$ cat src/rtl/if_axi_fetch.sv
// Instruction-fetch AXI4 read master: one single-beat read per PC, one outstanding transaction.
// Flush discards the fetch in flight but always completes the AXI handshakes already started.
module if_axi_fetch #(
    parameter logic [3:0]  AXI_ID    = 4'h0,
    parameter logic [31:0] NOP_INSTR = 32'h0000_0013
) (
    input  logic        clk,
    input  logic        rstn,
    input  logic [31:0] pc_in,
    input  logic        fetch_req,
    input  logic        flush,
    output logic [31:0] instr,
    output logic        instr_valid,
    output logic        fetch_stall,
    output logic        bus_err,
    output logic [3:0]  ARID,
    output logic [31:0] ARADDR,
    output logic [3:0]  ARLEN,
    output logic [2:0]  ARSIZE,
    output logic [1:0]  ARBURST,
    output logic        ARVALID,
    input  logic        ARREADY,
    input  logic [3:0]  RID,
    input  logic [31:0] RDATA,
    input  logic [1:0]  RRESP,
    input  logic        RLAST,
    input  logic        RVALID,
    output logic        RREADY
);

    localparam int unsigned XLEN     = 32;
    localparam int unsigned WORD_LSB = 2;
    localparam int unsigned AW       = XLEN - WORD_LSB;
    localparam logic [1:0]  RESP_OKAY = 2'b00;

    typedef enum logic [1:0] {
        ST_IDLE = 2'd0,
        ST_AR   = 2'd1,
        ST_R    = 2'd2,
        ST_DONE = 2'd3
    } state_t;

    state_t            r_state;
    logic [AW-1:0]     r_addr;
    logic              r_drop;
    logic              r_arvalid;
    logic [XLEN-1:0]   r_data;
    logic              r_err;
    logic [XLEN-1:0]   r_instr;

    logic              w_idle_req;
    logic              w_misaligned;
    logic              w_rid_ok;
    logic              w_r_accept;
    logic              w_drop;
    logic              w_done_ok;

    assign w_idle_req   = (r_state == ST_IDLE) && fetch_req && !flush;
    assign w_misaligned = (pc_in[WORD_LSB-1:0] != WORD_LSB'(0));
    assign w_rid_ok     = (RID == AXI_ID);
    assign w_r_accept   = (r_state == ST_R) && RVALID && w_rid_ok && RLAST;
    assign w_drop       = r_drop || flush;
    // A flush landing in DONE cancels the delivery before it becomes architectural.
    assign w_done_ok    = (r_state == ST_DONE) && !flush;

    assign ARID    = AXI_ID;
    assign ARADDR  = {r_addr, WORD_LSB'(0)};
    assign ARLEN   = 4'd0;
    assign ARSIZE  = 3'b010;
    assign ARBURST = 2'b01;
    assign ARVALID = r_arvalid;

    // Beats carrying a foreign ID are left on the bus untouched.
    assign RREADY      = (r_state == ST_R) && (!RVALID || w_rid_ok);
    assign fetch_stall = rstn && (w_idle_req || (r_state == ST_AR) || (r_state == ST_R));

    assign instr       = w_done_ok ? r_data : r_instr;
    assign instr_valid = w_done_ok;
    assign bus_err     = w_done_ok && r_err;

    // Fetch sequencer: IDLE -> AR -> R -> DONE, with a drop flag that drains a flushed fetch.
    always_ff @(posedge clk or negedge rstn) begin
        if (!rstn) begin
            r_state   <= ST_IDLE;
            r_addr    <= '0;
            r_drop    <= 1'b0;
            r_arvalid <= 1'b0;
            r_data    <= '0;
            r_err     <= 1'b0;
            r_instr   <= '0;
        end else begin
            case (r_state)
                ST_IDLE: begin
                    if (w_idle_req) begin
                        r_addr <= pc_in[XLEN-1:WORD_LSB];
                        if (w_misaligned) begin
                            r_data  <= NOP_INSTR;
                            r_err   <= 1'b1;
                            r_state <= ST_DONE;
                        end else begin
                            r_arvalid <= 1'b1;
                            r_state   <= ST_AR;
                        end
                    end
                end
                ST_AR: begin
                    if (flush) begin
                        r_drop <= 1'b1;
                    end
                    if (ARREADY) begin
                        r_arvalid <= 1'b0;
                        r_state   <= ST_R;
                    end
                end
                ST_R: begin
                    if (w_r_accept) begin
                        if (w_drop) begin
                            r_drop  <= 1'b0;
                            r_state <= ST_IDLE;
                        end else begin
                            r_data  <= (RRESP == RESP_OKAY) ? RDATA : NOP_INSTR;
                            r_err   <= (RRESP != RESP_OKAY);
                            r_state <= ST_DONE;
                        end
                    end else if (flush) begin
                        r_drop <= 1'b1;
                    end
                end
                ST_DONE: begin
                    if (!flush) begin
                        r_instr <= r_data;
                    end
                    r_state <= ST_IDLE;
                end
                default: r_state <= ST_IDLE;
            endcase
        end
    end

endmodule
$ cat config.mk
export PLATFORM = asap7
export DESIGN_NAME = if_axi_fetch
export DESIGN_NICKNAME = d
export VERILOG_FILES = /design/src/rtl/if_axi_fetch.sv
export SDC_FILE = /design/constraint.sdc
export NUM_CORES = 1
export LEC_CHECK = 0
export BUFFER_PORTS_ARGS = -buffer_cell BUFx2_ASAP7_75t_R
export CAP_MARGIN = 20
export CORE_ASPECT_RATIO = 1.75
export CORE_MARGIN = 0.5
export CORE_UTILIZATION = 50
export CORNER = TC
export DETAILED_ROUTE_END_ITERATION = 16
export PLACE_DENSITY = 0.9
export SLEW_MARGIN = 0
export SYNTH_ARGS = -nofsm -noshare
export SYNTH_HDL_FRONTEND = slang
export SYNTH_SLANG_ARGS = --single-unit
$ cat constraint.sdc
# times in ps, capacitances in fF
create_clock -name clk -period 580 [get_ports clk]
set_input_delay 58 -clock clk [delete_from_list [all_inputs] [get_ports clk]]
set_output_delay 58 -clock clk [all_outputs]
set_load 1 [all_outputs]
==> flow_metrics.tcl, run 1 <==
set metrics [dict create \
    outcome "complete, no violations" \
    fin_nets 713 \
    core_area_um2 130 \
    comb_power_share_pct 40.0 \
    yosysTopAreaCell "DFFASRHQNx1" \
    leakagePower_uw 0.0511 \
    synth.area.top_cells "DFFASRHQNx1 57%, AOI21x1 16%, AND2x2 4.8%, AO21x1 4.3%, NOR2x1 4.3%" \
    synth_cells 404 \
    ant_nets 0 \
    ys_warn_count 1 \
    required_ps 522 \
    synth_xor_xnor_area_share_pct 0 \
    synthesis.area_um2 65.8 \
    yosys.area_share.simple_pct 12.1 \
    post_cts_resized 0 \
    rsz0062_at_grt "no" \
    netlist.area_leader.share_pct 57.0 \
    start_util_pct 50.7 \
    die_x_um 9.67 \
    grt_pass1_wl_mm 2.04 \
    worst_ir_drop_vdd_mv 2.65 \
    clk_path_buf_depth 2 \
    dieArea_um2 156 \
    dpl.hpwl_um 963 \
    fin_util_pct 64.2 \
    p_sw_uw 314 \
    hold_ws_ps 8.14 \
    io_pins 159 \
    dr.first_iter.drc_count 128 \
    finalCritPeriodShare_pct 82.7 \
    grt_usage_pct 10.3 \
    syn_avg_cell_area_um2 0.163 \
    n_antenna_cell 0 \
    cell_internal_pwr_uw 599 \
    p_seq_share_pct 46.6 \
    clkLatencyLatePin_ps 64 \
    drive_gt1_share_pct 32.6 \
    setup_viol 0 \
    cts_root_buf "BUFx4" \
    wl_per_cell_um 1.65 \
    fin_tns_setup_ps 0 \
    skew_ps 4.03 \
    routed_wl_mm 1.24 \
    drv_slew 0 \
    synth_cell_types 25 \
    sw_frac_of_total_pct 34.4 \
    tightest_slew_ps 191 \
    setup.worst_path.class "reg -> out" \
    crit_fanout 34 \
    ys_ff_latch 99 \
    stdcell_count 753 \
    critPathLaunchType "flop" \
    max_freq_ghz 2.08 \
    vias 4463 \
    synth_compound_area_share_pct 22.6 \
    n_fill_cell 627 \
    synth_comb_area_leader "compound AO/OA/AOI/OAI gates" \
    grt_pass1_vias 4495 \
    row_count 56 \
    die_h_um 16.2 \
    first_pass_iters 3 \
    grt_max_degree 67 \
    cts_buffers 9 \
    drc 0 \
    clk_pin_slew_ps 29 \
    place_congestion 0.547 \
    ys.flop_type "DFFASRHQNx1" \
    cp.arrival_ps 422 \
    max_cap_violations 0 \
    cts.sinks 99 \
    final_common_cell "BUFx2" \
    dpl.cell_count 735 \
    portBuffers 143 \
    end_kind "output port" \
    final_cell_mix "145 x BUFx2, 101 x TIEHIx1, 99 x DFFASRHQNx1" \
    yosysSeqAreaShare_pct 57.0 \
    hold_viol 0 \
    htreeDepth 3 \
    async_flop_share_pct 100 \
    pwr-share-clk_pct 13.4 \
    tritoncts "built" \
    synthAdderAreaFrac_pct 0 \
    fin_crit_ps 480 \
    p_per_area_mw_per_mm2 11000 \
    hp-class "in -> reg" \
    area_growth_pct 26.6 \
    postCtsSetupBuffers 0 \
    timing.slew.headroom_pct 40.3 \
    viasPerCell 5.93 \
    grt_overflow_total 0 \
]
what timing repair did:
action	in CTS	in global routing
hold endpoints to repair	0	2
hold buffers	0	2
setup endpoints to repair	0	0
state kept, by name (all words and copies together), names as in the netlist:
register,count
r_data,32
r_instr,32
r_addr,30
r_state,2
ARVALID,1
r_drop,1
r_err,1
power by group through the flow:
| stage | combinational [uW] | sequential, uW | clock [uW] |
|---|---|---|---|
| after floorplan | 275 | 419 | 0 |
| after global placement | 358 | 430 | 0 |
| after detailed placement | 366 | 433 | 0 |
| after CTS | 367 | 426 | 123 |
| after global routing | 384 | 431 | 129 |
| final | 366 | 426 | 122 |
through the flow:
stage	setup slack, ps	power, uW	area, um^2
after floorplan	289	694	70.7
after global placement	182	788	81.2
after detailed placement	175	799	81.2
after CTS	101	916	83.2
after global routing	82.4	945	83.3
final	100	913	83.3
worst max-delay path, stage by stage (launching register included):
cell	delay, ps
DFFASRHQNx1	101
OR3x1	43
BUFx3	45
INVx2	96
AOI21x1	31
BUFx2	29
final cells by class:
class                   count  area (um^2)  share of cell area, %
clock buffers              14         1.78                   2.13
clock inverters             2        0.160                  0.192
inverters                  38         1.68                   2.01
multi-input cells         224         22.8                   27.4
flip-flops and latches     99         37.5                   45.0
well taps                 112         3.27                   3.92
tie cells                 114         4.99                   5.98
repair buffers            150         11.1                   13.3
synth_stat cells, drive strengths merged, types with 3 or more instances:
library cell / instances
OA21: 4
AO21: 32
DFFASRHQN: 99
OR4: 3
BUF: 41
OR3: 5
NAND2: 8
AOI21: 91
OAI21: 4
NOR2: 32
AND2: 36
INV: 38
final timing paths:
kind,slack (ps),from,cells after the start,end
hold / removal,8,pc_in[15],2,r_addr[13]$_DFFE_PN0P_
hold reg to reg,55,ARVALID$_DFFE_PN0P_,1,ARVALID$_DFFE_PN0P_
setup reg to reg,195,r_state[1]$_DFFE_PN0P_,6,r_data[30]$_DFFE_PN0P_
min in group asynchronous,16,rstn,2,r_addr[29]$_DFFE_PN0P_
setup / recovery,100,r_state[1]$_DFFE_PN0P_,5,instr[25]
max in group asynchronous,412,rstn,3,r_instr[30]$_DFFE_PN0P_
cell families after synthesis:
| logic type | count (synthesis) |
|---|---|
| flops | 99 |
| other cells | 2 |
| simple gates | 89 |
| compound gates | 135 |
| buf+inv | 79 |
layer usage:
layer	vias to the layer above	track usage (%)	wire, um
M6	2	0	0
M7	-	0	0
M2	2385	21.1	365
M3	319	21.8	662
M1	1644	-	-
M5	2	5.09	103
M4	111	2.33	109
(Power assumes the default switching activity.)
==> run 2, diff against run 1 <==
ABC_AREA = 1   (was default)
PLACE_DENSITY = 0.91   (was 0.9)
clock period = 390 ps   (was 580 ps; I/O delays follow)
==> run 2 against run 1 <==
Against the previous run: sequential cell count unchanged; sequential power is 17% higher; combinational power grew 120%; area after synthesis grew 27%; critical path depth grew 1; non-clock buffer count rose by 29; total power is 60% higher; final cell count rose by 21%; register-to-register slack got worse by 140 ps; core utilization decreased by 3.1 points; via count increased by 20%; critical endpoint is now instr[17]; global-route usage decreased by 0.69 points.
==> flow_metrics.tcl, run 2 <==
set metrics [dict create \
    p_per_area_mw_per_mm2 14500 \
    synth.area.top_cells "DFFASRHQNx1 45%, NAND3x2 10%, AO21x1 6.6%, AND3x1 6.5%, OAI21x1 5.5%" \
    area_growth_pct 21.0 \
    hp-class "in -> async" \
    synth.most_common_cell "DFFASRHQNx1" \
    die_x_um 10.8 \
    first_pass_iters 3 \
    row_count 63 \
    routed_wl_mm 1.50 \
    required_ps 351 \
    async_flop_share_pct 100 \
    setup_viol 0 \
    max_freq_ghz 2.76 \
    grt_pass1_vias 5084 \
    drv_slew 0 \
    fin_nets 854 \
    pwr-share-clk_pct 11.1 \
    ys_warn_count 1 \
    setup.worst_path.class "reg -> out" \
    leakagePower_uw 0.0667 \
    drc 0 \
    portBuffers 143 \
    tightest_slew_ps 143 \
    place_congestion 0.524 \
    start_util_pct 50.5 \
    final_common_cell "BUFx2" \
    reg2regPathDepth 7 \
    htreeDepth 3 \
    fin_tns_setup_ps 0 \
    dr.first_iter.drc_count 107 \
    hold_viol 0 \
    cell_internal_pwr_uw 809 \
    r2r-end "r_data[11]$_DFFE_PN0P_" \
    p_sw_uw 651 \
    yosysTopAreaCell "DFFASRHQNx1" \
    stdcell_count 908 \
    netlist.area_leader.share_pct 45.0 \
    r2r_setup_slack_ps 59 \
    final_cell_mix "163 x BUFx2, 101 x TIEHIx1, 99 x DFFASRHQNx1" \
    rsz0062_at_grt "no" \
    outcome "complete, no violations" \
    io_pins 159 \
    comb_power_share_pct 54.7 \
    top_regs "r_data (32), r_instr (32), r_addr (30)" \
    critPathLaunchType "flop" \
    synthesis.area_um2 83.4 \
    viasPerCell 5.88 \
    skew_ps 5.55 \
    n_antenna_cell 0 \
    yosys-top-cells-count "99 x DFFASRHQNx1, 73 x INVx1, 63 x AO21x1, 62 x AND3x1, 40 x NOR2x1" \
    dpl.hpwl_mm 1.11 \
    yosysSeqAreaShare_pct 45.0 \
    grt_max_degree 66 \
    grt_pass1_wl_mm 2.36 \
    n_fill_cell 777 \
    ys_ff_latch 99 \
    wl_per_cell_um 1.65 \
    dpl.cell_count 870 \
    max_cap_violations 0 \
    cts_root_buf "BUFx4" \
    m2Wirelength_um 441 \
    fin_crit_ps 363 \
    timing.slew.headroom_pct 55.4 \
    syn_avg_cell_area_um2 0.158 \
    end_kind "output port" \
    grt_usage_pct 9.58 \
    sw_frac_of_total_pct 44.6 \
    clkLatencyLatePin_ps 67 \
    dieArea_um2 195 \
    r2r_start "r_state[0]$_DFFE_PN0P_" \
    p_seq_share_pct 34.1 \
    clk_path_buf_depth 2 \
    finalCritPeriodShare_pct 93.0 \
    cpMostUsedCell "NOR2x1" \
    crit_fanout 36 \
    path_cells "NOR2x1, AND2x2, BUFx4, NOR2x1, AO21x1, BUFx2" \
    ys.flop_type "DFFASRHQNx1" \
    tritoncts "built" \
    drive_gt1_share_pct 34.0 \
    cts_buffers 9 \
    clk_pin_slew_ps 32 \
    grt_overflow_total 0 \
    synth_cells 528 \
    cpMaxStageDelayCell "DFFASRHQNx1" \
    worst_ir_drop_vdd_mv 8.61 \
    m4_length_um 128 \
    cts.sinks 99 \
    ant_nets 0 \
    core_area_um2 165 \
    crit_path_max_incr_delay_ps 69 \
    wl_m3_um 853 \
    vias 5341 \
    cp.arrival_ps 324 \
    synth_cell_types 26 \
    die_h_um 18.1 \
]
[run 2: cell types whose count changed after synthesis, sizes merged, moves of 35 or more]
| cell | change |
|---|---|
| AOI21 | -87 |
| AND3 | +60 |
| INV | +38 |
| NAND2 | +36 |
| NAND3 | +36 |
| OAI21 | +35 |
[run 2: cells by family (layout without fill, tap and decap cells)]
logic type,Yosys count,count (layout),synth area share (%)
other,2,114,0.105
AO/OA/AOI/OAI,108,108,13.0
AND/OR/NAND/NOR,190,190,30.2
buffers and inverters,129,271,11.8
flip-flops,99,99,45.0
[run 2: through the flow]
step	area (um^2)	hold WS, ps	utilization (%)	setup slack (ps)	power, uW
after floorplan	88.3	17.8	-	130	1200
after global placement	97.7	54.2	59.1	60.7	1290
after detailed placement	97.7	54.5	59.1	56.5	1300
after CTS	99.8	0.0698	60.3	9.24	1460
after global routing	101	0.0499	61.1	14.2	1520
final	101	2.79	61.1	27.1	1460
[run 2: area by class of cell]
type | instances | area (um^2) | area share [%]
flip-flops and latches | 99 | 37.5 | 37.2
multi-input cells | 298 | 36.0 | 35.6
repair buffers | 179 | 13.6 | 13.5
tie cells | 114 | 4.99 | 4.94
well taps | 126 | 3.67 | 3.64
inverters | 76 | 3.54 | 3.51
clock buffers | 11 | 1.20 | 1.18
clock inverters | 5 | 0.437 | 0.433
[run 2: metal layers]
layer	part of all wire (%)	track usage, %
M2	29	19.6
M3	57	21.5
M4	8.5	1.69
M5	5.1	3.75
M6	0	0
M7	0	0
[run 2: critical path: cells and delay by family (launching register included)]
family	cells	cell delay [ps]
buffers and inverters	2	73
AND/OR/NAND/NOR	3	72
flip-flops	1	69
AO/OA/AOI/OAI	1	29
[run 2: how the worst max path moves through the flow]
stage | startpoint | slack (ps) | to
after detailed placement | r_state[0]$_DFFE_PN0P_ | 56 | instr[17]
final | r_state[0]$_DFFE_PN0P_ | 27 | instr[17]
after floorplan | r_state[0]$_DFFE_PN0P_ | 130 | instr[10]
after CTS | r_state[1]$_DFFE_PN0P_ | 9 | instr[17]
after global placement | r_state[0]$_DFFE_PN0P_ | 61 | r_data[18]$_DFFE_PN0P_
after global routing | r_state[0]$_DFFE_PN0P_ | 14 | instr[17]
[run 2: power groups by stage]
stage	Combinational (uW)	Clock (uW)	Sequential (uW)
CTS	795	166	501
finish	799	163	499
floorplan	699	0	503
global route	837	174	505
detailed placement	786	0	513
global placement	778	0	511
[run 2: timing repair]
action,CTS,global route
hold buffers,5,15
setup buffers,1,1
endpoints found under the setup margin,32,11
hold endpoints to repair,36,15
gates resized for setup,0,1
gates cloned,0,0
==> run 3, diff against run 2 <==
BUFFER_PORTS_ARGS = -buffer_cell BUFx4_ASAP7_75t_R   (was -buffer_cell BUFx2_ASAP7_75t_R)
CORE_UTILIZATION = 33   (was 50)
PLACE_DENSITY = 0.69   (was 0.91)
==> run 3 against run 2 <==
Against the previous run: largest cell class unchanged; combinational power is 8.9% higher; maximum frequency is 3.9% lower; sequential share of layout area is 1.4 points lower; worst hold slack better by 4.3 ps; critical path type unchanged; non-clock buffer count is 16 lower.
==> flow_metrics.tcl, run 3 (synthesis results as in run 2) <==
set metrics [dict create \
    hp-start "pc_in[30]" \
    hold_viol 0 \
    row_count 77 \
    n_antenna_cell 0 \
    tritoncts "built" \
    drive_gt1_share_pct 32.6 \
    fin_util_pct 42.3 \
    drc 0 \
    leakagePower_uw 0.0748 \
    drv_slew 0 \
    wl_per_cell_um 1.73 \
    grt_max_degree 53 \
    clk_pin_slew_ps 28 \
    max_freq_ghz 2.65 \
    setup_viol 0 \
    htreeDepth 3 \
    crit_path_start "r_state[1]$_DFFE_PN0P_" \
    cts_root_buf "BUFx4" \
    worst_ir_drop_vdd_mv 4.11 \
    crit_fanout 43 \
    die_h_um 22.0 \
    place_congestion 0.567 \
    area_growth_pct 25.9 \
    core_area_um2 248 \
    r2r_start "r_state[1]$_DFFE_PN0P_" \
    p_per_area_mw_per_mm2 14700 \
    portBuffers 143 \
    timing.slew.headroom_pct 48.2 \
    skew_ps 3.79 \
    end_kind "output port" \
    grt_usage_pct 7.14 \
    dieArea_um2 287 \
    vias 5194 \
    final_common_cell "BUFx4" \
    fin_tns_setup_ps 0 \
    start_util_pct 33.6 \
    dr.first_iter.drc_count 107 \
    final_cell_mix "152 x BUFx4, 101 x TIEHIx1, 99 x DFFASRHQNx1" \
    dpl.hpwl_mm 1.20 \
    tightest_slew_ps 166 \
    fin_nets 838 \
    grt_pass1_wl_mm 2.51 \
    top_regs "r_data (32), r_instr (32), r_addr (30)" \
    die_x_um 13.0 \
    cts.sinks 99 \
    hp-class "in -> reg" \
    io_pins 159 \
    setup.worst_path.class "reg -> out" \
    required_ps 351 \
    fin_crit_ps 378 \
    grt_pass1_vias 5104 \
    rsz0062_at_grt "no" \
    first_pass_iters 4 \
    cts_buffers 9 \
    clkLatencyLatePin_ps 67 \
    ant_nets 0 \
    viasPerCell 5.65 \
    post_cts_resized 0 \
    grt_overflow_total 0 \
    finalCritPeriodShare_pct 96.8 \
    cp.arrival_ps 339 \
    routed_wl_mm 1.59 \
    outcome "complete, no violations" \
    clk_path_buf_depth 2 \
    critPathLaunchType "flop" \
    max_cap_violations 0 \
]
[run 3: changes by cell type in the layout (fill, tap and decap cells not counted), moves of 2 or more]
cell / delta
BUFx6f: +2
BUFx4: +142
BUFx2: -161
BUFx8: +3
[run 3: routing by layer]
layer  up-vias  GRT usage (%)  wire length [um]
M3         234           16.2               892
M4          84           2.05               102
M2        2887           13.5               514
M7           -              0                 0
M1        1989              -                 -
M5           0           2.82                79
M6           0              0                 0
[run 3: cell type report]
cell class	count	area (um^2)
Clock buffer	13	1.52
Clock inverter	3	0.248
Fill cell	1248	143
Inverter	76	3.54
Multi-Input combinational cell	298	36.0
Sequential cell	99	37.5
Tap cell	154	4.49
Tie cell	114	4.99
Timing Repair Buffer	163	16.7
[run 3: worst paths after layout]
check | end | slack, ps | depth (start not counted)
setup / recovery | instr[6] | 12 | 6
hold / removal | r_addr[28]$_DFFE_PN0P_ | 7 | 3
setup reg to reg | r_data[21]$_DFFE_PN0P_ | 77 | 6
hold reg to reg | ARVALID$_DFFE_PN0P_ | 57 | 1
max in group asynchronous | r_data[27]$_DFFE_PN0P_ | 324 | 2
min in group asynchronous | r_data[4]$_DFFE_PN0P_ | 21 | 2
[run 3: what timing repair did]
item	in CTS	in global routing
setup endpoints to repair	29	15
hold endpoints to repair	1	0
hold buffers	1	0
setup buffers	1	1
[run 3: power breakdown]
group	switching, uW	internal (uW)
combinational	501	370
sequential	48.4	450
clock	98.8	73.3
[run 3: through the flow]
step	instances	power (uW)	setup WS (ps)	area [um^2]	hold WS [ps]
after floorplan	640	1200	130	88.3	17.8
after global placement	901	1370	70.0	103	58.3
after detailed placement	901	1380	67.9	103	58.8
after CTS	919	1550	9.75	105	3.58
after global routing	920	1610	0.436	105	0.238
final	920	1540	12.3	105	7.06
[run 3: critical path, stage by stage, from the launching register on]
cell and delay, ps:
DFFASRHQNx1 77, NOR2x1 27, AND2x2 29, BUFx6f 29, NOR2x1 23, AO21x1 28
BUFx4 29
